This design was run with modified .lib files in place of the original ASAP7 PDK's. Gate delays, capacitances and power were changed (see the excerpt below), so these are not the results of the original ASAP7. The PDK's .lef, .gds and wire RC files are unchanged.

`src/rtl/rwb_ctl.sv`:
```
// Register write-back controller: merges ALU results with queued load results onto RAM port A.
// ALU writes have priority; loads wait in an in-order FIFO and are squashed by younger ALU writes.
module rwb_ctl #(
  parameter int AW  = 5,
  parameter int DW  = 32,
  parameter int FAW = 2
) (
  input  logic          clk_i,
  input  logic          rst_i,
  input  logic          ena_i,
  input  logic          alu_stb_i,
  input  logic [AW-1:0] alu_adr_i,
  input  logic [DW-1:0] alu_dat_i,
  input  logic          lsu_stb_i,
  input  logic [AW-1:0] lsu_adr_i,
  input  logic [DW-1:0] lsu_dat_i,
  output logic          lsu_ack_o,
  output logic [AW-1:0] adr_o,
  output logic [DW-1:0] dat_o,
  output logic          wre_o,
  input  logic [AW-1:0] hzd_adr_i,
  output logic          hzd_o,
  output logic [FAW:0]  cnt_o
);

  localparam int DEPTH = 1 << FAW;

  logic [DEPTH-1:0] vld_r;
  logic [AW-1:0]    adr_r [DEPTH];
  logic [DW-1:0]    dat_r [DEPTH];
  logic [FAW:0]     wptr_r;
  logic [FAW:0]     rptr_r;
  logic [AW-1:0]    hold_adr_r;
  logic [DW-1:0]    hold_dat_r;

  logic [FAW-1:0]   head_s;
  logic [FAW-1:0]   tail_s;
  logic             empty_s;
  logic             full_s;
  logic             push_s;
  logic             pop_s;
  logic             hit_s;

  // FIFO status and push/pop decisions
  always_comb begin
    head_s  = rptr_r[FAW-1:0];
    tail_s  = wptr_r[FAW-1:0];
    empty_s = (wptr_r == rptr_r);
    full_s  = ((wptr_r ^ rptr_r) == {1'b1, {FAW{1'b0}}});
    push_s  = ena_i & ~rst_i & lsu_stb_i & ~full_s;
    pop_s   = ena_i & ~rst_i & ~alu_stb_i & ~empty_s;
  end

  // Port A mux: ALU first, then FIFO head; idle cycles keep the last driven address/data
  always_comb begin
    adr_o = hold_adr_r;
    dat_o = hold_dat_r;
    wre_o = 1'b0;
    if (alu_stb_i) begin
      adr_o = alu_adr_i;
      dat_o = alu_dat_i;
      wre_o = ena_i & ~rst_i;
    end else if (!empty_s && vld_r[head_s]) begin
      adr_o = adr_r[head_s];
      dat_o = dat_r[head_s];
      wre_o = ena_i & ~rst_i;
    end else begin
      wre_o = 1'b0;
    end
  end

  // Hazard lookup over live entries, plus status outputs forced quiet during reset
  always_comb begin
    hit_s = 1'b0;
    for (int i = 0; i < DEPTH; i++) begin
      hit_s = hit_s | (vld_r[i] & (adr_r[i] == hzd_adr_i));
    end
    hzd_o     = hit_s & ~rst_i;
    lsu_ack_o = push_s;
    cnt_o     = rst_i ? {(FAW+1){1'b0}} : (wptr_r - rptr_r);
  end

  // FIFO state, squash of older same-register loads, and idle-value holding
  always_ff @(posedge clk_i) begin
    if (rst_i) begin
      wptr_r     <= {(FAW+1){1'b0}};
      rptr_r     <= {(FAW+1){1'b0}};
      vld_r      <= {DEPTH{1'b0}};
      hold_adr_r <= {AW{1'b0}};
      hold_dat_r <= {DW{1'b0}};
    end else begin
      hold_adr_r <= adr_o;
      hold_dat_r <= dat_o;
      if (ena_i) begin
        // The ALU result is younger than anything already queued for the same register
        for (int i = 0; i < DEPTH; i++) begin
          if (alu_stb_i && vld_r[i] && (adr_r[i] == alu_adr_i)) begin
            vld_r[i] <= 1'b0;
          end else begin
            vld_r[i] <= vld_r[i];
          end
        end
        if (pop_s) begin
          vld_r[head_s] <= 1'b0;
          rptr_r        <= rptr_r + (FAW+1)'(1);
        end else begin
          rptr_r <= rptr_r;
        end
        if (push_s) begin
          vld_r[tail_s] <= 1'b1;
          adr_r[tail_s] <= lsu_adr_i;
          dat_r[tail_s] <= lsu_dat_i;
          wptr_r        <= wptr_r + (FAW+1)'(1);
        end else begin
          wptr_r <= wptr_r;
        end
      end else begin
        wptr_r <= wptr_r;
        rptr_r <= rptr_r;
      end
    end
  end

endmodule

```
`config.mk`:
```
export PLATFORM = asap7
export DESIGN_NAME = rwb_ctl
export DESIGN_NICKNAME = d
export VERILOG_FILES = /design/src/rtl/rwb_ctl.sv
export SDC_FILE = /design/constraint.sdc
export NUM_CORES = 1
export LEC_CHECK = 0
export BC_NLDM_LIB_FILES = /design/modified/asap7sc7p5t_AO_RVT_FF_nldm_211120.lib /design/modified/asap7sc7p5t_INVBUF_RVT_FF_nldm_220122.lib /design/modified/asap7sc7p5t_OA_RVT_FF_nldm_211120.lib /design/modified/asap7sc7p5t_SIMPLE_RVT_FF_nldm_211120.lib /design/modified/asap7sc7p5t_SEQ_RVT_FF_nldm_220123.lib
export BUFFER_PORTS_ARGS = -buffer_cell BUFx2_ASAP7_75t_R
export CAP_MARGIN = 20
export CORE_UTILIZATION = 64
export CORNER = BC
export DETAILED_ROUTE_END_ITERATION = 6
export PLACE_DENSITY_LB_ADDON = 0.15
export RECOVER_POWER = 100
export SYNTH_ARGS = -nofsm -noshare
export SYNTH_HDL_FRONTEND = slang
export SYNTH_SLANG_ARGS = --single-unit
```
`constraint.sdc`:
```
# times in ps, capacitances in fF
create_clock -name clk_i -period 350 [get_ports clk_i]
set_input_delay 17.5 -clock clk_i [delete_from_list [all_inputs] [get_ports clk_i]]
set_output_delay 17.5 -clock clk_i [all_outputs]
set_load 0.5 [all_outputs]
```
`asap7_excerpts/config.mk`:
```
# From asap7/config.mk (excerpt)
# The design's config.mk overrides what is set with ?=.
export DONT_USE_CELLS          = *x1p*_ASAP7* *xp*_ASAP7*
export DONT_USE_CELLS          += SDF* ICG*
export IO_PLACER_H             ?= M4
export IO_PLACER_V             ?= M5
export PLACE_DENSITY ?= 0.60
export MIN_ROUTING_LAYER       ?= M2
export MIN_CLK_ROUTING_LAYER   ?= M4
export MAX_ROUTING_LAYER       ?= M7
```
`asap7_excerpts/tech.lef`:
```
# From asap7/lef/asap7_tech_1x_201209.lef (excerpt)
LAYER M2
  TYPE ROUTING ;
  DIRECTION HORIZONTAL ;
  WIDTH 0.018 ;
  PITCH 0.045 0.036 ;
END M2
LAYER M3
  TYPE ROUTING ;
  DIRECTION VERTICAL ;
  PITCH 0.036 ;
  WIDTH 0.018 ;
END M3
LAYER M4
  TYPE ROUTING ;
  DIRECTION HORIZONTAL ;
  PITCH 0.048 ;
  WIDTH 0.024 ;
END M4
LAYER M5
  TYPE ROUTING ;
  DIRECTION VERTICAL ;
  PITCH 0.048 ;
  WIDTH 0.024 ;
END M5
LAYER M6
  TYPE ROUTING ;
  DIRECTION HORIZONTAL ;
  PITCH 0.064 ;
  WIDTH 0.032 ;
END M6
LAYER M7
  TYPE ROUTING ;
  DIRECTION VERTICAL ;
  PITCH 0.064 ;
  WIDTH 0.032 ;
  TYPE ROUTING ;
  DIRECTION VERTICAL ;
END M7
# From asap7/lef/asap7sc7p5t_28_R_1x_220121a.lef (excerpt)
SITE asap7sc7p5t
  CLASS CORE ;
  SIZE 0.054 BY 0.270 ;
END asap7sc7p5t
```
`asap7_excerpts/setRC.tcl`:
```
# From asap7/setRC.tcl (excerpt)
# Resistance in kohm and capacitance in fF, per um of wire. Final timing uses extracted values instead.
set_layer_rc -layer M2 -resistance 4.62311E-02 -capacitance 1.84542E-01
set_layer_rc -layer M3 -resistance 3.63251E-02 -capacitance 1.53955E-01
set_layer_rc -layer M4 -resistance 2.03083E-02 -capacitance 1.89434E-01
set_layer_rc -layer M5 -resistance 1.93005E-02 -capacitance 1.71593E-01
set_layer_rc -layer M6 -resistance 1.18619E-02 -capacitance 1.76146E-01
set_layer_rc -layer M7 -resistance 1.25311E-02 -capacitance 1.47030E-01
set_wire_rc -signal -resistance 3.23151E-02 -capacitance 1.73323E-01
set_wire_rc -clock -resistance 5.13971E-02 -capacitance 1.44549E-01
```
`asap7_excerpts/modified/cells.lib`:
```
/* Modified .lib (not the original ASAP7 values) */
/* An excerpt, not the whole library; the values are the modified ones that the flow read. It holds,
   for a selection of cell families, the type with the most total area after synthesis (run 1). It
   also covers part of the worst setup path after layout (run 1). Delay tables are given for some
   arcs of that path, cut to the rows and columns near its slews and loads. Where several tables fit
   an arc's edges, the slowest sets its delay; tables that set no delay on this path are left out.
   Further tables are examples, with their first few index points only. Units and nominal
   conditions, the same in each file, are given once. Everything else is left out. */
/* /design/modified/asap7sc7p5t_AO_RVT_FF_nldm_211120.lib (modified) */
library (asap7sc7p5t_AO_RVT_FF_nldm_211120) {
  delay_model : table_lookup;
  capacitive_load_unit (1,ff);
  leakage_power_unit : "1pW";
  time_unit : "1ps";
  voltage_unit : "1V";
  input_threshold_pct_fall : 50;
  input_threshold_pct_rise : 50;
  nom_voltage : 0.77;
  output_threshold_pct_fall : 50;
  output_threshold_pct_rise : 50;
  slew_lower_threshold_pct_fall : 10;
  slew_lower_threshold_pct_rise : 10;
  slew_upper_threshold_pct_fall : 90;
  slew_upper_threshold_pct_rise : 90;
  lu_table_template (delay_template_7x7_x1) {
    variable_1 : input_net_transition;
    variable_2 : total_output_net_capacitance;
  }
  power_lut_template (power_template_7x7_x1) {
    variable_1 : input_transition_time;
    variable_2 : total_output_net_capacitance;
  }
  cell (AO21x1_ASAP7_75t_R) {
    area : 0.08748;
    leakage_power () {
      value : 35.2665;
    }
    pin (Y) {
      direction : output;
      function : "(A1 * A2) + (B)";
      timing () {
        related_pin : "A1";
        timing_sense : positive_unate;
        timing_type : combinational;
        cell_rise (delay_template_7x7_x1) {
          index_1 ("5, 10, 20");
          index_2 ("0.72, 1.44");
          values ( \
            "13.5361, 16.0332", \
            "14.4999, 17.0011", \
            "16.0956, 18.6426" \
          );
        }
      }
      internal_power () {
        related_pin : "B";
        when : "(!A1 * !A2)";
        rise_power (power_template_7x7_x1) {
          index_1 ("5, 10");
          index_2 ("0.72, 1.44");
          values ( \
            "0.180616, 0.189113", \
            "0.171944, 0.178936" \
          );
        }
      }
    }
    pin (A1) {
      direction : input;
      capacitance : 0.843211;
      rise_capacitance : 0.843211;
      fall_capacitance : 0.831772;
    }
    pin (A2) {
      direction : input;
      capacitance : 0.862475;
      rise_capacitance : 0.862475;
      fall_capacitance : 0.862241;
    }
    pin (B) {
      direction : input;
      capacitance : 0.86287;
      rise_capacitance : 0.852472;
      fall_capacitance : 0.86287;
    }
  }
}
/* /design/modified/asap7sc7p5t_INVBUF_RVT_FF_nldm_220122.lib (modified) */
library (asap7sc7p5t_INVBUF_RVT_FF_nldm_211120) {
  lu_table_template (delay_template_7x7_x1) {
    variable_1 : input_net_transition;
    variable_2 : total_output_net_capacitance;
  }
  cell (BUFx2_ASAP7_75t_R) {
    area : 0.0729;
    leakage_power () {
      value : 75.6714;
    }
    pin (Y) {
      direction : output;
      function : "A";
      timing () {
        related_pin : "A";
        timing_sense : positive_unate;
        timing_type : combinational;
        cell_fall (delay_template_7x7_x1) {
          index_1 ("5, 10, 20, 40, 80, 160");
          index_2 ("1.44, 2.88, 5.76, 11.52, 23.04");
          values ( \
            "12.5914, 14.6692, 18.2557, 24.7812, 37.4324", \
            "14.131, 16.2104, 19.7694, 26.2929, 38.9581", \
            "17.0691, 19.1566, 22.7182, 29.202, 41.8603", \
            "21.5383, 23.7475, 27.4305, 33.9995, 46.6739", \
            "27.7621, 30.1438, 33.9283, 40.6792, 53.3199", \
            "36.3828, 39.018, 43.1457, 50.0301, 62.708" \
          );
        }
      }
    }
    pin (A) {
      direction : input;
      capacitance : 0.727073;
      rise_capacitance : 0.727073;
      fall_capacitance : 0.72665;
    }
  }
  cell (INVx1_ASAP7_75t_R) {
    area : 0.04374;
    leakage_power () {
      value : 16.6343;
    }
    pin (Y) {
      direction : output;
      function : "!A";
      timing () {
        related_pin : "A";
        timing_sense : negative_unate;
        timing_type : combinational;
        cell_rise (delay_template_7x7_x1) {
          index_1 ("5, 10, 20");
          index_2 ("0.72, 1.44, 2.88");
          values ( \
            "5.5599, 7.67398, 11.8137", \
            "7.14212, 9.4742, 13.5953", \
            "9.38125, 12.479, 17.3602" \
          );
        }
      }
    }
    pin (A) {
      direction : input;
      capacitance : 0.676879;
      rise_capacitance : 0.676841;
      fall_capacitance : 0.676879;
    }
  }
}
/* /design/modified/asap7sc7p5t_OA_RVT_FF_nldm_211120.lib (modified) */
library (asap7sc7p5t_OA_RVT_FF_nldm_211120) {
  lu_table_template (delay_template_7x7_x1) {
    variable_1 : input_net_transition;
    variable_2 : total_output_net_capacitance;
  }
  cell (OA211x2_ASAP7_75t_R) {
    area : 0.11664;
    leakage_power () {
      value : 58.2311;
    }
    pin (Y) {
      direction : output;
      function : "(A1 * B * C) + (A2 * B * C)";
    }
    pin (A1) {
      direction : input;
      capacitance : 0.687281;
      rise_capacitance : 0.681532;
      fall_capacitance : 0.687281;
    }
    pin (A2) {
      direction : input;
      capacitance : 0.724432;
      rise_capacitance : 0.723985;
      fall_capacitance : 0.724432;
    }
    pin (B) {
      direction : input;
      capacitance : 0.555012;
      rise_capacitance : 0.555012;
      fall_capacitance : 0.54647;
    }
    pin (C) {
      direction : input;
      capacitance : 0.568021;
      rise_capacitance : 0.568021;
      fall_capacitance : 0.55771;
    }
  }
  cell (OAI21x1_ASAP7_75t_R) {
    area : 0.11664;
    pin (Y) {
      direction : output;
      function : "(!A1 * !A2) + (!B)";
      timing () {
        related_pin : "B";
        timing_sense : negative_unate;
        timing_type : combinational;
        when : "(!A1 * A2)";
        cell_fall (delay_template_7x7_x1) {
          index_1 ("10, 20, 40");
          index_2 ("11.52, 23.04");
          values ( \
            "27.3011, 48.388", \
            "30.0398, 51.1424", \
            "35.7219, 56.7681" \
          );
        }
      }
    }
    pin (A1) {
      direction : input;
      capacitance : 1.5738;
      rise_capacitance : 1.5738;
      fall_capacitance : 1.55565;
    }
    pin (A2) {
      direction : input;
      capacitance : 1.37023;
      rise_capacitance : 1.36856;
      fall_capacitance : 1.37023;
    }
    pin (B) {
      direction : input;
      capacitance : 1.75119;
      rise_capacitance : 1.7504;
      fall_capacitance : 1.75119;
    }
  }
}
/* /design/modified/asap7sc7p5t_SIMPLE_RVT_FF_nldm_211120.lib (modified) */
library (asap7sc7p5t_SIMPLE_RVT_FF_nldm_250407) {
  lu_table_template (delay_template_7x7) {
    variable_1 : input_net_transition;
    variable_2 : total_output_net_capacitance;
  }
  power_lut_template (power_template_7x7) {
    variable_1 : input_transition_time;
    variable_2 : total_output_net_capacitance;
  }
  cell (AND3x1_ASAP7_75t_R) {
    area : 0.08748;
    cell_leakage_power : 47.7169;
    leakage_power () {
      value : 47.7169;
    }
    pin (Y) {
      direction : output;
      function : "(A * B * C)";
    }
    pin (A) {
      direction : input;
      capacitance : 0.712121;
      rise_capacitance : 0.71114;
      fall_capacitance : 0.712121;
    }
    pin (B) {
      direction : input;
      capacitance : 0.667567;
      rise_capacitance : 0.667567;
      fall_capacitance : 0.655391;
    }
    pin (C) {
      direction : input;
      capacitance : 0.703505;
      rise_capacitance : 0.703505;
      fall_capacitance : 0.690491;
    }
  }
  cell (AND3x2_ASAP7_75t_R) {
    area : 0.10206;
    pin (Y) {
      direction : output;
      function : "(A * B * C)";
      timing () {
        related_pin : "B";
        timing_sense : positive_unate;
        timing_type : combinational;
        cell_fall (delay_template_7x7) {
          index_1 ("5, 10, 20");
          index_2 ("1.44, 2.88, 5.76");
          values ( \
            "9.5323, 11.1406, 13.9399", \
            "10.8283, 12.4376, 15.2439", \
            "13.1786, 14.8005, 17.619" \
          );
        }
      }
    }
    pin (A) {
      direction : input;
      capacitance : 0.712997;
      rise_capacitance : 0.712059;
      fall_capacitance : 0.712997;
    }
    pin (B) {
      direction : input;
      capacitance : 0.667445;
      rise_capacitance : 0.667445;
      fall_capacitance : 0.655472;
    }
    pin (C) {
      direction : input;
      capacitance : 0.703615;
      rise_capacitance : 0.703615;
      fall_capacitance : 0.690707;
    }
  }
  cell (FAx1_ASAP7_75t_R) {
    area : 0.20412;
    cell_leakage_power : 66.8978;
    leakage_power () {
      value : 66.8978;
    }
    pin (CON) {
      direction : output;
      function : "(!A * !B) + (!A * !CI) + (!B * !CI)";
      timing () {
        related_pin : "A";
        timing_sense : negative_unate;
        timing_type : combinational;
        cell_rise (delay_template_7x7) {
          index_1 ("5, 10, 20");
          index_2 ("0.72, 1.44");
          values ( \
            "9.69181, 12.2999", \
            "10.6263, 13.2432", \
            "12.3357, 14.9524" \
          );
        }
      }
    }
    pin (SN) {
      direction : output;
      function : "(A * B * !CI) + (A * !B * CI) + (!A * B * CI) + (!A * !B * !CI)";
    }
    pin (A) {
      direction : input;
      capacitance : 2.41107;
      rise_capacitance : 2.41107;
      fall_capacitance : 2.40885;
    }
    pin (B) {
      direction : input;
      capacitance : 2.64554;
      rise_capacitance : 2.64168;
      fall_capacitance : 2.64554;
    }
    pin (CI) {
      direction : input;
      capacitance : 1.94852;
      rise_capacitance : 1.94587;
      fall_capacitance : 1.94852;
    }
  }
  cell (NAND2x1_ASAP7_75t_R) {
    area : 0.08748;
    cell_leakage_power : 32.8603;
    leakage_power () {
      value : 32.8603;
    }
    pin (Y) {
      direction : output;
      function : "(!A) + (!B)";
      timing () {
        related_pin : "A";
        timing_sense : negative_unate;
        timing_type : combinational;
        cell_rise (delay_template_7x7) {
          index_1 ("5, 10, 20");
          index_2 ("0.72, 1.44, 2.88");
          values ( \
            "5.42846, 6.83004, 9.55451", \
            "6.57579, 7.98574, 10.7288", \
            "8.60601, 10.2836, 13.1348" \
          );
        }
      }
    }
    pin (A) {
      direction : input;
      capacitance : 1.2732;
      rise_capacitance : 1.2732;
      fall_capacitance : 1.23347;
    }
    pin (B) {
      direction : input;
      capacitance : 1.27505;
      rise_capacitance : 1.27315;
      fall_capacitance : 1.27505;
    }
  }
  cell (NOR2x1_ASAP7_75t_R) {
    area : 0.08748;
    cell_leakage_power : 29.3587;
    leakage_power () {
      value : 29.3587;
    }
    pin (Y) {
      direction : output;
      function : "(!A * !B)";
      timing () {
        related_pin : "A";
        timing_sense : negative_unate;
        timing_type : combinational;
        cell_rise (delay_template_7x7) {
          index_1 ("5, 10, 20");
          index_2 ("0.72, 1.44");
          values ( \
            "5.76612, 7.3715", \
            "6.80184, 8.45846", \
            "8.13618, 10.1113" \
          );
        }
      }
      internal_power () {
        related_pin : "B";
        rise_power (power_template_7x7) {
          index_1 ("5, 10, 20");
          index_2 ("0.72, 1.44, 2.88");
          values ( \
            "0.571121, 0.58432, 0.594935", \
            "0.556447, 0.567393, 0.581817", \
            "0.553854, 0.559408, 0.568607" \
          );
        }
      }
    }
    pin (A) {
      direction : input;
      capacitance : 1.34001;
      rise_capacitance : 1.29488;
      fall_capacitance : 1.34001;
    }
    pin (B) {
      direction : input;
      capacitance : 1.35815;
      rise_capacitance : 1.35815;
      fall_capacitance : 1.35574;
    }
  }
  cell (OR3x1_ASAP7_75t_R) {
    area : 0.08748;
    pin (Y) {
      direction : output;
      function : "(A) + (B) + (C)";
      timing () {
        related_pin : "C";
        timing_sense : positive_unate;
        timing_type : combinational;
        cell_rise (delay_template_7x7) {
          index_1 ("10, 20");
          index_2 ("5.76, 11.52");
          values ( \
            "20.3664, 32.1747", \
            "22.2392, 34.0471" \
          );
        }
      }
    }
    pin (A) {
      direction : input;
      capacitance : 0.647158;
      rise_capacitance : 0.647158;
      fall_capacitance : 0.645942;
    }
    pin (B) {
      direction : input;
      capacitance : 0.607055;
      rise_capacitance : 0.595445;
      fall_capacitance : 0.607055;
    }
    pin (C) {
      direction : input;
      capacitance : 0.639805;
      rise_capacitance : 0.626831;
      fall_capacitance : 0.639805;
    }
  }
  cell (OR4x1_ASAP7_75t_R) {
    area : 0.10206;
    cell_leakage_power : 41.657;
    leakage_power () {
      value : 41.657;
    }
    pin (Y) {
      direction : output;
      function : "(A) + (B) + (C) + (D)";
    }
    pin (A) {
      direction : input;
      capacitance : 0.650361;
      rise_capacitance : 0.650361;
      fall_capacitance : 0.648826;
    }
    pin (B) {
      direction : input;
      capacitance : 0.607509;
      rise_capacitance : 0.596123;
      fall_capacitance : 0.607509;
    }
    pin (C) {
      direction : input;
      capacitance : 0.606211;
      rise_capacitance : 0.593669;
      fall_capacitance : 0.606211;
    }
    pin (D) {
      direction : input;
      capacitance : 0.624139;
      rise_capacitance : 0.610503;
      fall_capacitance : 0.624139;
    }
  }
  cell (XOR2x1_ASAP7_75t_R) {
    area : 0.17496;
    pin (Y) {
      direction : output;
      function : "(A * !B) + (!A * B)";
      timing () {
        related_pin : "A";
        timing_sense : positive_unate;
        timing_type : combinational;
        when : "!B";
        cell_rise (delay_template_7x7) {
          index_1 ("20, 40, 80");
          index_2 ("1.44, 2.88");
          values ( \
            "15.9888, 19.2991", \
            "18.7362, 22.0128", \
            "22.2559, 25.5156" \
          );
        }
      }
    }
    pin (A) {
      direction : input;
      capacitance : 1.54741;
      rise_capacitance : 1.54741;
      fall_capacitance : 1.53581;
    }
    pin (B) {
      direction : input;
      capacitance : 1.5442;
      rise_capacitance : 1.5442;
      fall_capacitance : 1.48832;
    }
  }
  cell (XOR2x2_ASAP7_75t_R) {
    area : 0.16038;
    cell_leakage_power : 143.525;
    leakage_power () {
      value : 143.525;
    }
    pin (Y) {
      direction : output;
      function : "(A * !B) + (!A * B)";
    }
    pin (A) {
      direction : input;
      capacitance : 0.906202;
      rise_capacitance : 0.836034;
      fall_capacitance : 0.906202;
    }
    pin (B) {
      direction : input;
      capacitance : 0.984383;
      rise_capacitance : 0.984383;
      fall_capacitance : 0.978432;
    }
  }
}
/* /design/modified/asap7sc7p5t_SEQ_RVT_FF_nldm_220123.lib (modified) */
library (asap7sc7p5t_SEQ_RVT_FF_nldm_220123) {
  lu_table_template (delay_template_7x7) {
    variable_1 : input_net_transition;
    variable_2 : total_output_net_capacitance;
  }
  power_lut_template (passive_power_template_7x1) {
    variable_1 : input_transition_time;
  }
  cell (DFFHQNx1_ASAP7_75t_R) {
    area : 0.2916;
    leakage_power () {
      value : 137.135;
    }
    pin (QN) {
      direction : output;
      function : "IQN";
      timing () {
        related_pin : "CLK";
        timing_sense : non_unate;
        timing_type : rising_edge;
        cell_rise (delay_template_7x7) {
          index_1 ("10, 20, 40");
          index_2 ("5.76, 11.52, 23.04");
          values ( \
            "43.0995, 56.0364, 80.6562", \
            "45.1889, 58.1141, 82.7415", \
            "48.1931, 61.1181, 85.749" \
          );
        }
      }
    }
    pin (CLK) {
      direction : input;
      capacitance : 0.673393;
      rise_capacitance : 0.667509;
      fall_capacitance : 0.673393;
      internal_power () {
        when : "(!D * !QN)";
        fall_power (passive_power_template_7x1) {
          index_1 ("5, 10");
          values ( \
            "0.883225, 0.876096" \
          );
        }
      }
    }
    pin (D) {
      direction : input;
      capacitance : 0.801542;
      rise_capacitance : 0.801542;
      fall_capacitance : 0.79884;
    }
    ff (IQN,IQNN) {
      clocked_on : "CLK";
      next_state : "!D";
    }
  }
}
```
# results with the modified .lib
Cells and area after synthesis (run 1), for the excerpt's cell types
{"lib_cell": "DFFHQNx1", "count": 197, "total_area_um2": 57.445}
{"lib_cell": "NOR2x1", "count": 156, "total_area_um2": 13.647}
{"lib_cell": "AO21x1", "count": 124, "total_area_um2": 10.848}
{"lib_cell": "OA211x2", "count": 77, "total_area_um2": 8.981}
{"lib_cell": "NAND2x1", "count": 82, "total_area_um2": 7.173}
{"lib_cell": "INVx1", "count": 123, "total_area_um2": 5.380}
{"lib_cell": "OR4x1", "count": 40, "total_area_um2": 4.082}
{"lib_cell": "XOR2x2", "count": 24, "total_area_um2": 3.849}
{"lib_cell": "BUFx2", "count": 52, "total_area_um2": 3.791}
{"lib_cell": "OR3x1", "count": 43, "total_area_um2": 3.762}
{"lib_cell": "AND3x1", "count": 29, "total_area_um2": 2.537}
{"lib_cell": "AND3x2", "count": 14, "total_area_um2": 1.429}
{"lib_cell": "FAx1", "count": 1, "total_area_um2": 0.204}
{"lib_cell": "XOR2x1", "count": 1, "total_area_um2": 0.175}
{"lib_cell": "OAI21x1", "count": 1, "total_area_um2": 0.117}
{"lib_cell": "types not in the excerpt (24)", "count": 191, "total_area_um2": 22.905}
{"lib_cell": "total", "count": 1155, "total_area_um2": 146.325}

Worst setup path after layout (run 1), arc by arc
With extracted wires. A load is pins plus wire; the timer also models wire resistance, so a delay can differ from the table's value at that load.
{"block": "layout_path_start", "kind": "reg-to-output", "launch_clk_at_ps": 63.8}
{"lib_cell": "DFFHQNx1", "pins": "CLK -> QN", "edges": "rise -> rise", "input_wire_delay_ps": 0.0, "input_transition_ps": 14.5, "load_cap_fF": 10.10, "cell_delay_ps": 53.5}
{"lib_cell": "XOR2x1", "pins": "A -> Y", "edges": "rise -> rise", "input_wire_delay_ps": 0.6, "input_transition_ps": 56.2, "load_cap_fF": 1.46, "cell_delay_ps": 20.1}
{"lib_cell": "OR3x1", "pins": "C -> Y", "edges": "rise -> rise", "input_wire_delay_ps": 0.2, "input_transition_ps": 18.2, "load_cap_fF": 7.39, "cell_delay_ps": 24.8}
{"lib_cell": "OAI21x1", "pins": "B -> Y", "edges": "rise -> fall", "input_wire_delay_ps": 0.9, "input_transition_ps": 37.6, "load_cap_fF": 17.82, "cell_delay_ps": 43.9}
{"lib_cell": "BUFx2", "pins": "A -> Y", "edges": "fall -> fall", "input_wire_delay_ps": 0.8, "input_transition_ps": 84.1, "load_cap_fF": 17.75, "cell_delay_ps": 45.4}
{"lib_cell": "OR4x1", "pins": "B -> Y", "edges": "fall -> fall", "input_wire_delay_ps": 6.7, "input_transition_ps": 53.1, "load_cap_fF": 1.77, "cell_delay_ps": 28.6}
{"lib_cell": "AND3x2", "pins": "B -> Y", "edges": "fall -> fall", "input_wire_delay_ps": 0.1, "input_transition_ps": 13.7, "load_cap_fF": 1.03, "cell_delay_ps": 11.2}
{"lib_cell": "BUFx2", "pins": "A -> Y", "edges": "fall -> fall", "input_wire_delay_ps": 0.1, "input_transition_ps": 4.3, "load_cap_fF": 0.92, "cell_delay_ps": 11.6}
{"block": "layout_path_end", "arrival_ps": 312.5, "required_ps": 332.5, "path_slack_ps": 20.0}

# results with the modified .lib
==> key figures, run 1 <==
Global route
  – Grt total ovfl: 0
  – Gr usage total: 0.1259
  – Vias in the first global route: 10490
  – First-pass GRT wire length: 4.945 mm
  – Pin count of the biggest net entering global routing: 78

Placed design
  – Pre-CTS setup slack: 98.85 ps
  – Buffers on Ports: 126
  – Post-DP HPWL: 1.805 mm
  – Routability Congestion: 0.5481

CTS
  – Worst-path clk slew: 16 ps
  – Post-CTS Resized: 0
  – # hold bufs at CTS: 261
  – Root buffer selected by CTS: BUFx4
  – Clk Latency, worst-skew pair: 65 ps
  – Number of post-CTS setup repair buffers: 0
  – TritonCTS Buffers: 17
  – Clock Path Buffers: 2
  – CTS tree: built
  – H-tree depth: 4
  – Clock sinks: 197

STA
  – Slew Viols, Final: 0
  – Worst Clk Skew: 4.801 ps
  – Final setup vio count: 0
  – Final TNS setup: 0 ps
  – Min cycle time layout: 330.0 ps
  – Hold Vio Cnt, Final: 0
  – Worst Setup Slack, final: 20.00 ps
  – Worst slew pin tran: 200.0 ps
  – Slew margin rel.: 0.3751
  – Fin crit share: 0.9428
  – RSZ-0062 raised after global routing: false
  – Fmax: 3030 MHz

Floorplan
  – Initial core utilization: 0.6540
  – Die footprint: 293.1 sq um
  – Die X: 17.12 microns
  – Core area: 223.7 sq um
  – # IOs: 127
  – Die Y: 17.12 microns
  – FP Rows: 55

Worst setup path
  – Critical path launch point type: flop
  – Critical path type: flop to output pin
  – Worst-path maximum fanout: 19
  – CP arrival: 313 ps
  – Crit path required time: 333 ps
  – Crit. End Element: output pin

Drt
  – DRC Markers: 0
  – DRT Wirelength: 3.087 mm
  – Wire per inst: 1.908 microns
  – Vias: 11310
  – Pre-antenna DRT Iters: 4
  – Routed M4 length: 273 microns
  – Wl on M2: 1.186 mm
  – Detail Route M3 WL: 1.546 mm
  – Via density: 6.988
  – Routed Antenna Nets: 0
  – DR iter-0 viols: 188

Synth
  – Post-Syn Area: 146.3 sq um
  – FF+latch count, synth: 197
  – Cells after Synth: 1155
  – Synth Net Count: 1240
  – Sequential area share after synthesis: 0.3926
  – Unique masters post-synth: 39
  – Avg Synthesized Cell Area: 0.1267 sq um
  – Synth warn: 1

Run status
  – Status: finished clean

Power
  – Peak supply drop: 6230 uV
  – Power Density: 16890 mW/mm^2
  – Power, Total: 2.982 mW
  – P_leak: 85.54 nW

Run
  – Max-Cap Viols: 0

Hold path
  – HP Class: input pin to flop

Final layout
  – Filler instances: 1074
  – Commonest non-fill, non-tap cell in the layout: BUFx2
  – Synthesis-to-finish area growth: 20.63%
  – Final net count: 1580
  – Share of cells above drive strength 1: 0.4450
  – Diode count: 0
  – Final core utilization: 0.7889
  – Most frequent cells in the layout: BUFx2, DFFHQNx1, NOR2x1, INVx1, AO21x1
cell families (layout without fill, tap and decap cells):
kind of cell | Yosys count | count (layout) | synth area share
and+or+nand+nor | 459 | 459 | 0.2929
buffers and inverters | 210 | 563 | 0.09874
xor gates and xnor gates | 37 | 37 | 0.04065
AOI/OAI and AO/OA | 251 | 251 | 0.1737
adders and majority gates | 1 | 1 | 0.001395
DFF | 197 | 197 | 0.3926
per-layer routing:
layer	track usage	part of all wire	up-vias
M3	0.2664	0.50	655
M5	0.03147	0.026	0
M4	0.02505	0.088	85
M2	0.2881	0.38	6009
M6	0	0	0
M1	-	-	4557
M7	0	0	-
worst max-delay path, stage by stage, from the launching register on:
cell and delay [ps]:
DFFHQNx1 54, XOR2x1 20, OR3x1 25, OAI21x1 44, BUFx2 45, OR4x1 29
AND3x2 11, BUFx2 12
flip-flops by register name, summed over array words and instances (netlist names), named ones only:
| register | flops |
|---|---|
| rptr_r | 3 |
| hold_adr_r | 5 |
| wptr_r | 3 |
| hold_dat_r | 32 |
| dat_r | 128 |
| vld_r | 4 |
| adr_r | 20 |
Yosys cell counts:
cell	count	area, sq um
OAI22x1	2	0.2916
AO21x2	30	3.062
INVx1	123	5.380
AND2x4	1	0.1458
OR4x1	40	4.082
XOR2x1	1	0.1750
NOR2x1	156	13.65
AND3x1	29	2.537
BUFx2	52	3.791
INVx2	1	0.05832
AO222x2	2	0.3499
BUFx6f	14	2.041
BUFx3	6	0.5249
BUFx12f	7	1.837
OA21x2	7	0.7144
XOR2x2	24	3.849
NAND3x1	1	0.1604
AOI21x1	4	0.4666
AND5x2	4	1.166
BUFx4f	7	0.8165
OAI21x1	1	0.1166
AND4x2	20	2.333
AO221x1	1	0.1458
AND2x2	8	0.6998
OR3x2	1	0.1021
AO21x1	124	10.85
NAND2x1	82	7.173
OR2x2	36	3.149
AND3x2	14	1.429
AND4x1	22	2.245
OR3x1	43	3.762
XNOR2x2	12	1.925
OA222x2	1	0.1750
OA211x2	77	8.981
DFFHQNx1	197	57.45
AO32x1	1	0.1166
AND5x1	2	0.2333
AOI22x1	1	0.1458
FAx1	1	0.2041
through the flow:
stage	instance area, sq um	hold slack, ps	cells
finish	176.5	4.308	1618
floorplan	146.3	24.58	1155
CTS	177.8	1.716	1618
global placement	152.0	37.03	1325
global route	176.5	2.371	1618
detailed placement	152.0	36.93	1325
worst paths after layout:
kind                                    from      endpoint  slack (ps)  cells past startpoint
worst max register to register     rptr_r[1]  dat_r[0][22]          26                      7
worst max-delay path               rptr_r[1]      dat_o[6]          20                      7
worst min-delay path                   ena_i      vld_r[1]           4                      6
worst min register to register  dat_r[3][30]  dat_r[3][30]          46                      2
layout make-up:
type                       count  area, sq um  area share
clock inverter                12        2.420     0.01371
clock buffer                  20        4.359     0.02470
timing repair buffer         407        29.89      0.1693
inverter                     124        5.438     0.03081
multi-input combinational    748        73.72      0.4176
tap                          110        3.208     0.01817
sequential                   197        57.47      0.3256
where the power goes:
group / switching [mW] / internal, mW / total, mW
clock: 0.417 / 0.408 / 0.825
sequential: 0.138 / 1.29 / 1.43
combinational: 0.259 / 0.472 / 0.730
Power figures use the tool's default switching activity.
==> inputs of run 2 (changes only) <==
--- a/config.mk
+++ b/config.mk
@@ -8,6 +8,7 @@
 export BC_NLDM_LIB_FILES = /design/modified/asap7sc7p5t_AO_RVT_FF_nldm_211120.lib /design/modified/asap7sc7p5t_INVBUF_RVT_FF_nldm_220122.lib /design/modified/asap7sc7p5t_OA_RVT_FF_nldm_211120.lib /design/modified/asap7sc7p5t_SIMPLE_RVT_FF_nldm_211120.lib /design/modified/asap7sc7p5t_SEQ_RVT_FF_nldm_220123.lib
 export BUFFER_PORTS_ARGS = -buffer_cell BUFx2_ASAP7_75t_R
 export CAP_MARGIN = 20
+export CORE_MARGIN = 1.2
 export CORE_UTILIZATION = 64
 export CORNER = BC
 export DETAILED_ROUTE_END_ITERATION = 6
# results with the modified .lib
==> run 2 against run 1 <==
Net effect: total power up 2.4%; clock-buffer cell count up 1; die area up 4.7%; critical path type is now flop to flop; highest routed layer unchanged; core utilization up 0.42 points; cell count down 0.12%; non-clock buffer count down 2; via count up 0.37%; global-route usage down 0.17 points; largest cell class unchanged; design area up 0.53%.
==> key figures, run 2 (synthesis gave the netlist of run 1 again) <==
Drt
  – Pre-antenna DRT Iters: 6 (+2)
  – DRT Wirelength: 3.134 mm (+1.5%)
  – Routed Antenna Nets: 0 (unchanged)
  – DR iter-0 viols: 227 (+21%)
  – Via density: 7.022 (+0.50%)
  – Wire per inst: 1.939 microns (+1.6%)
  – DRC Markers: 0 (unchanged)
  – Vias: 11350 (+0.37%)

Floorplan
  – Core area: 223.7 sq um (unchanged)
  – Die footprint: 307.0 sq um (+4.7%)
  – Initial core utilization: 0.6540 (unchanged)
  – Die X: 17.52 microns (+2.3%)
  – # IOs: 127 (unchanged)
  – FP Rows: 55 (unchanged)
  – Die Y: 17.52 microns (+2.3%)

Final layout
  – Synthesis-to-finish area growth: 21.26%
  – Share of cells above drive strength 1: 0.4449 (about the same)
  – Final net count: 1578 (-0.13%)
  – Diode count: 0 (unchanged)
  – Final core utilization: 0.7931 (+0.004171)
  – Filler instances: 1081 (+0.65%)
  – Commonest non-fill, non-tap cell in the layout: BUFx2
  – Register bank with the most flops: dat_r
  – Top flop regs: dat_r (128), hold_dat_r (32), adr_r (20)
  – Most frequent cells in the layout: BUFx2, DFFHQNx1, NOR2x1, INVx1, AO21x1
  – Max FFs per register: 128 (unchanged)

CTS
  – Number of post-CTS setup repair buffers: 0 (unchanged)
  – Root buffer selected by CTS: BUFx4
  – Clock sinks: 197 (unchanged)
  – H-tree depth: 4 (unchanged)
  – Worst-path clk slew: 18 ps (+3 ps)
  – TritonCTS Buffers: 17 (unchanged)
  – Clock Path Buffers: 2 (unchanged)
  – CTS tree: built
  – Clk Latency, worst-skew pair: 65 ps (about the same)

STA
  – Fmax: 3043 MHz (+0.43%)
  – Hold Vio Cnt, Final: 0 (unchanged)
  – Worst Clk Skew: 4.851 ps (+0.05028 ps)
  – RSZ-0062 raised after global routing: false
  – Final setup vio count: 0 (unchanged)
  – Hold Slack: 5.015 ps (+0.7071 ps)
  – Final TNS setup: 0 ps (unchanged)
  – Slew margin rel.: 0.3933 (+0.01820)
  – Min cycle time layout: 328.6 ps (-1.407 ps)
  – Worst slew pin tran: 194.1 ps (-5.825 ps)
  – Fin crit share: 0.9388 (-0.004019)
  – Slew Viols, Final: 0 (unchanged)

Placed design
  – Buffers on Ports: 126 (unchanged)
  – Post-DP HPWL: 1.833 mm (+1.5%)
  – Routability Congestion: 0.5383 (-1.8%)

Run
  – Max-Cap Viols: 0 (unchanged)

Hold path
  – HP Class: input pin to flop

Power
  – Power Density: 17210 mW/mm^2 (+1.9%)
  – Power, Total: 3.054 mW (+2.4%)
  – P_leak: 85.65 nW (+0.13%)
  – Peak supply drop: 7620 uV (+22%)

Worst setup path
  – Worst-path maximum fanout: 30 (+11)
  – Critical path type: flop to flop
  – Critical path launch point type: flop
  – Crit path required time: 413 ps (+80 ps)
  – Crit. End Element: flop
  – CP arrival: 391 ps (+79 ps)

Global route
  – Gr usage total: 0.1243 (-0.001675)
  – Pin count of the biggest net entering global routing: 78 (unchanged)
  – First-pass GRT wire length: 5.026 mm (+1.6%)
  – Grt total ovfl: 0 (unchanged)
  – Vias in the first global route: 10670 (+1.6%)

Run status
  – Status: finished clean
## run 2: what timing repair did
| item | 4_1_cts | 5_1_grt |
|---|---|---|
| hold endpoints to repair | 193 | 0 |
| endpoints found under the setup margin | 0 | 0 |
| resized for setup | 0 | 0 |
| hold buffers | 262 | 0 |
## run 2: cell type report
class                      count  area [sq um]  area share
multi-input combinational    748         73.72      0.4154
sequential                   197         57.46      0.3238
inverter                     124         5.438     0.03065
timing repair buffer         405         29.77      0.1678
clock inverter                11         3.047     0.01717
clock buffer                  21         4.797     0.02703
tap                          110         3.208     0.01808
## run 2: critical path, cell delays in order, from the launching register on
cell and delay [ps]:
DFFHQNx1 54, XOR2x1 20, OR3x1 17, AND5x1 93
BUFx2 69, NOR2x1 16, AO21x1 21, BUFx2 14
## run 2: metrics by stage
stage | cell area [sq um] | std cells | setup WS [ps]
after floorplan | 146.3 | 1155 | 159.9
after global placement | 151.7 | 1322 | 97.31
after detailed placement | 151.7 | 1322 | 98.06
after CTS | 178.7 | 1616 | 27.64
after global routing | 177.4 | 1616 | 12.42
final | 177.4 | 1616 | 21.41
## run 2: routing by layer
layer  share of wire  global-route usage  wire (microns)
M2              0.37              0.2838            1152
M3              0.50              0.2600            1561
M4              0.11             0.02980             335
M5             0.027             0.02943              85
M6                 0                   0               0
M7                 0                   0               0
## run 2: path summary, 6_finish.rpt
path              endpoint  slack (ps)  cells past startpoint         start
max            dat_r[3][9]          21                      7     rptr_r[1]
min          hold_dat_r[9]           5                      6  alu_dat_i[9]
max reg2reg    dat_r[3][9]          21                      7     rptr_r[1]
min reg2reg    dat_r[3][4]          45                      2   dat_r[3][4]
## run 2: where the power goes
group          internal (mW)  switching (mW)  total [mW]
registers               1.29           0.138        1.43
clock network          0.454           0.437       0.891
logic                  0.476           0.261       0.737
==> inputs of run 3 (changes only) <==
==> constraint.sdc (replaced) <==
# times in ps, capacitances in fF
create_clock -name clk_i -period 350 [get_ports clk_i]
set_input_delay 0 -clock clk_i [delete_from_list [all_inputs] [get_ports clk_i]]
set_output_delay 0 -clock clk_i [all_outputs]
set_load 0.5 [all_outputs]
# results with the modified .lib
==> run 3 against run 2 <==
Net effect: critical path type unchanged; design area increased by 5.2%; fmax increased by 1.2%; cell count increased by 7.6%; clock skew increased by 0.39 ps.
==> key figures, run 3 (synthesis gave the netlist of run 1 again) <==
Drt
  – Routed M4 length: 344 microns (+2.7%)
  – Pre-antenna DRT Iters: 4 (-2)
  – Vias: 12160 (+7.1%)
  – Wl on M2: 1.260 mm (+9.4%)
  – Routed Antenna Nets: 0 (unchanged)
  – Via density: 6.990 (-0.46%)
  – DRC Markers: 0 (unchanged)
  – Detail Route M3 WL: 1.791 mm (+15%)
  – DRT Wirelength: 3.495 mm (+12%)
  – DR iter-0 viols: 233 (+2.6%)
  – Wire per inst: 2.010 microns (+3.6%)

STA
  – Fmax: 3081 MHz (+1.2%)
  – Slew Viols, Final: 0 (unchanged)
  – Slew margin rel.: 0.3131 (-0.08017)
  – Final setup vio count: 0 (unchanged)
  – Worst slew pin tran: 219.8 ps (+25.65 ps)
  – Hold Vio Cnt, Final: 0 (unchanged)
  – Min cycle time layout: 324.5 ps (-4.047 ps)
  – RSZ-0062 raised after global routing: false
  – Fin crit share: 0.9273 (-0.01156)
  – Worst Clk Skew: 5.246 ps (+0.3949 ps)
  – Final TNS setup: 0 ps (unchanged)

Final layout
  – Reg area: 57.47 sq um (about the same)
  – Most frequent cells in the layout: BUFx2, DFFHQNx1, NOR2x1, AO21x1, INVx1
  – Synthesis-to-finish area growth: 27.56%
  – Top flop regs: dat_r (128), hold_dat_r (32), adr_r (20)
  – Register bank with the most flops: dat_r
  – Commonest non-fill, non-tap cell in the layout: BUFx2
  – Footprint of the multi-input gates: 73.72 sq um (unchanged)
  – Final net count: 1702 (+7.9%)
  – Filler instances: 944 (-13%)
  – Max FFs per register: 128 (unchanged)
  – Fin cells: 1739 (+7.6%)
  – Diode count: 0 (unchanged)
  – Share of cells above drive strength 1: 0.4874 (+0.04253)

CTS
  – Clk Latency, worst-skew pair: 66 ps (about the same)
  – Worst-path clk slew: 17 ps (about the same)
  – Clock sinks: 197 (unchanged)
  – Number of post-CTS setup repair buffers: 0 (unchanged)
  – CTS tree: built
  – Root buffer selected by CTS: BUFx4
  – Clock Path Buffers: 2 (unchanged)
  – H-tree depth: 4 (unchanged)
  – TritonCTS Buffers: 17 (unchanged)

Power
  – P_leak: 90.76 nW (+6.0%)
  – Peak supply drop: 6633 uV (-13%)
  – Power Density: 16620 mW/mm^2 (-3.4%)
  – Power, Total: 3.102 mW (+1.6%)

Worst setup path
  – Worst R2R Path Depth: 7 (unchanged)
  – Crit. End Element: flop
  – Largest stage delay on the critical path: 75 ps (-18 ps)
  – Reg2reg start: rptr_r[1]
  – Crit path depth: 7 (unchanged)
  – Worst path cell trace: XOR2x1 -> OR3x1 -> AND5x1 -> BUFx2 -> NOR2x1 -> AO21x1 -> BUFx2
  – Register-to-register setup slack: 25 ps (+4 ps)
  – R2r endpoint: dat_r[3][9]
  – CP arrival: 390 ps (about the same)
  – Cell repeated most along the worst path: BUFx2
  – Crit path required time: 416 ps (+3 ps)
  – Critical path type: flop to flop
  – Worst-path maximum fanout: 36 (+20%)
  – Critical path launch point type: flop
  – Delay-heaviest family, CP: simple AND/OR/NAND/NOR gates
  – WP buf/inv: 2 (unchanged)
  – Slowest-stage cell, CP: BUFx2

Floorplan
  – # IOs: 127 (unchanged)
  – Core area: 223.7 sq um (unchanged)
  – FP Rows: 55 (unchanged)
  – Die X: 17.52 microns (unchanged)
  – Die footprint: 307.0 sq um (unchanged)
  – Initial core utilization: 0.6540 (unchanged)
  – Die Y: 17.52 microns (unchanged)

Placed design
  – # placed instances: 1325 (+0.23%)
  – Post-DP HPWL: 1.838 mm (+0.28%)
  – Routability Congestion: 0.5493 (+2.0%)
  – Buffers on Ports: 126 (unchanged)

Run
  – Max-Cap Viols: 0 (unchanged)

Hold path
  – Hold Path End: hold_dat_r[14]
  – Hold Crit Depth: 7 (+1)
  – HP Class: input pin to flop
  – HP Start: alu_dat_i[14]

Run status
  – Status: finished clean

Global route
  – Vias in the first global route: 10670 (+0.0094%)
  – Pin count of the biggest net entering global routing: 78 (unchanged)
  – Grt total ovfl: 0 (unchanged)
  – Gr usage total: 0.1266 (+0.002328)
  – First-pass GRT wire length: 5.108 mm (+1.6%)
==> run 3: per-stage QoR <==
| stage | hold WS (ps) | area, sq um | util | worst slack, ps |
|---|---|---|---|---|
| final | 0.6857 | 186.7 | 0.8343 | 25.46 |
| after global routing | -0.01199 | 186.7 | 0.8343 | 16.99 |
| after CTS | -44.24 | 179.8 | 0.8037 | 45.98 |
| after detailed placement | 20.22 | 152.0 | 0.6792 | 112.9 |
| after global placement | 19.69 | 152.0 | 0.6792 | 115.2 |
| after floorplan | 7.082 | 146.3 | - | 162.8 |
==> run 3: worst max path at each step <==
stage	start	to	slack (ps)
after CTS	rptr_r[1]	dat_o[24]	46
after detailed placement	rptr_r[0]	hold_dat_r[24]	113
after global placement	rptr_r[0]	hold_dat_r[25]	115
after global routing	rptr_r[1]	dat_r[3][9]	17
final	rptr_r[1]	dat_r[3][9]	25
after floorplan	rptr_r[0]	hold_dat_r[12]	163
==> run 3: power by group <==
part           switching, mW  leakage (nW)  internal (mW)  total, mW
clock                  0.441          4.63          0.449      0.890
sequential             0.142          26.1           1.29       1.43
combinational          0.278          60.0          0.505      0.783
==> run 3: cell type report <==
type,count,share of cell area
Clock inverter,11,0.01758
Multi-Input combinational cell,748,0.3949
Inverter,124,0.02914
Tap cell,110,0.01718
Clock buffer,20,0.02507
Timing Repair Buffer,529,0.2082
Sequential cell,197,0.3079
==> run 3: what timing repair did <==
item	4_1_cts	5_1_grt
hold buffers	273	110
gates resized for setup	0	0
endpoints found under the hold margin	197	80
endpoints found under the setup margin	0	0
==> run 3: tightest hold or removal path, cell delays in order <==
cell and delay, ps:
BUFx2 10, BUFx2 11, BUFx2 11, OR2x2 12, BUFx2 12, AND4x2 9, BUFx2 12
==> run 3: metal layers <==
layer	up-vias	part of all wire	GRT usage
M3	803	0.51	0.2641
M2	6458	0.36	0.2923
M7	-	0	0
M4	95	0.098	0.02955
M5	0	0.028	0.02837
M1	4799	-	-
M6	0	0	0
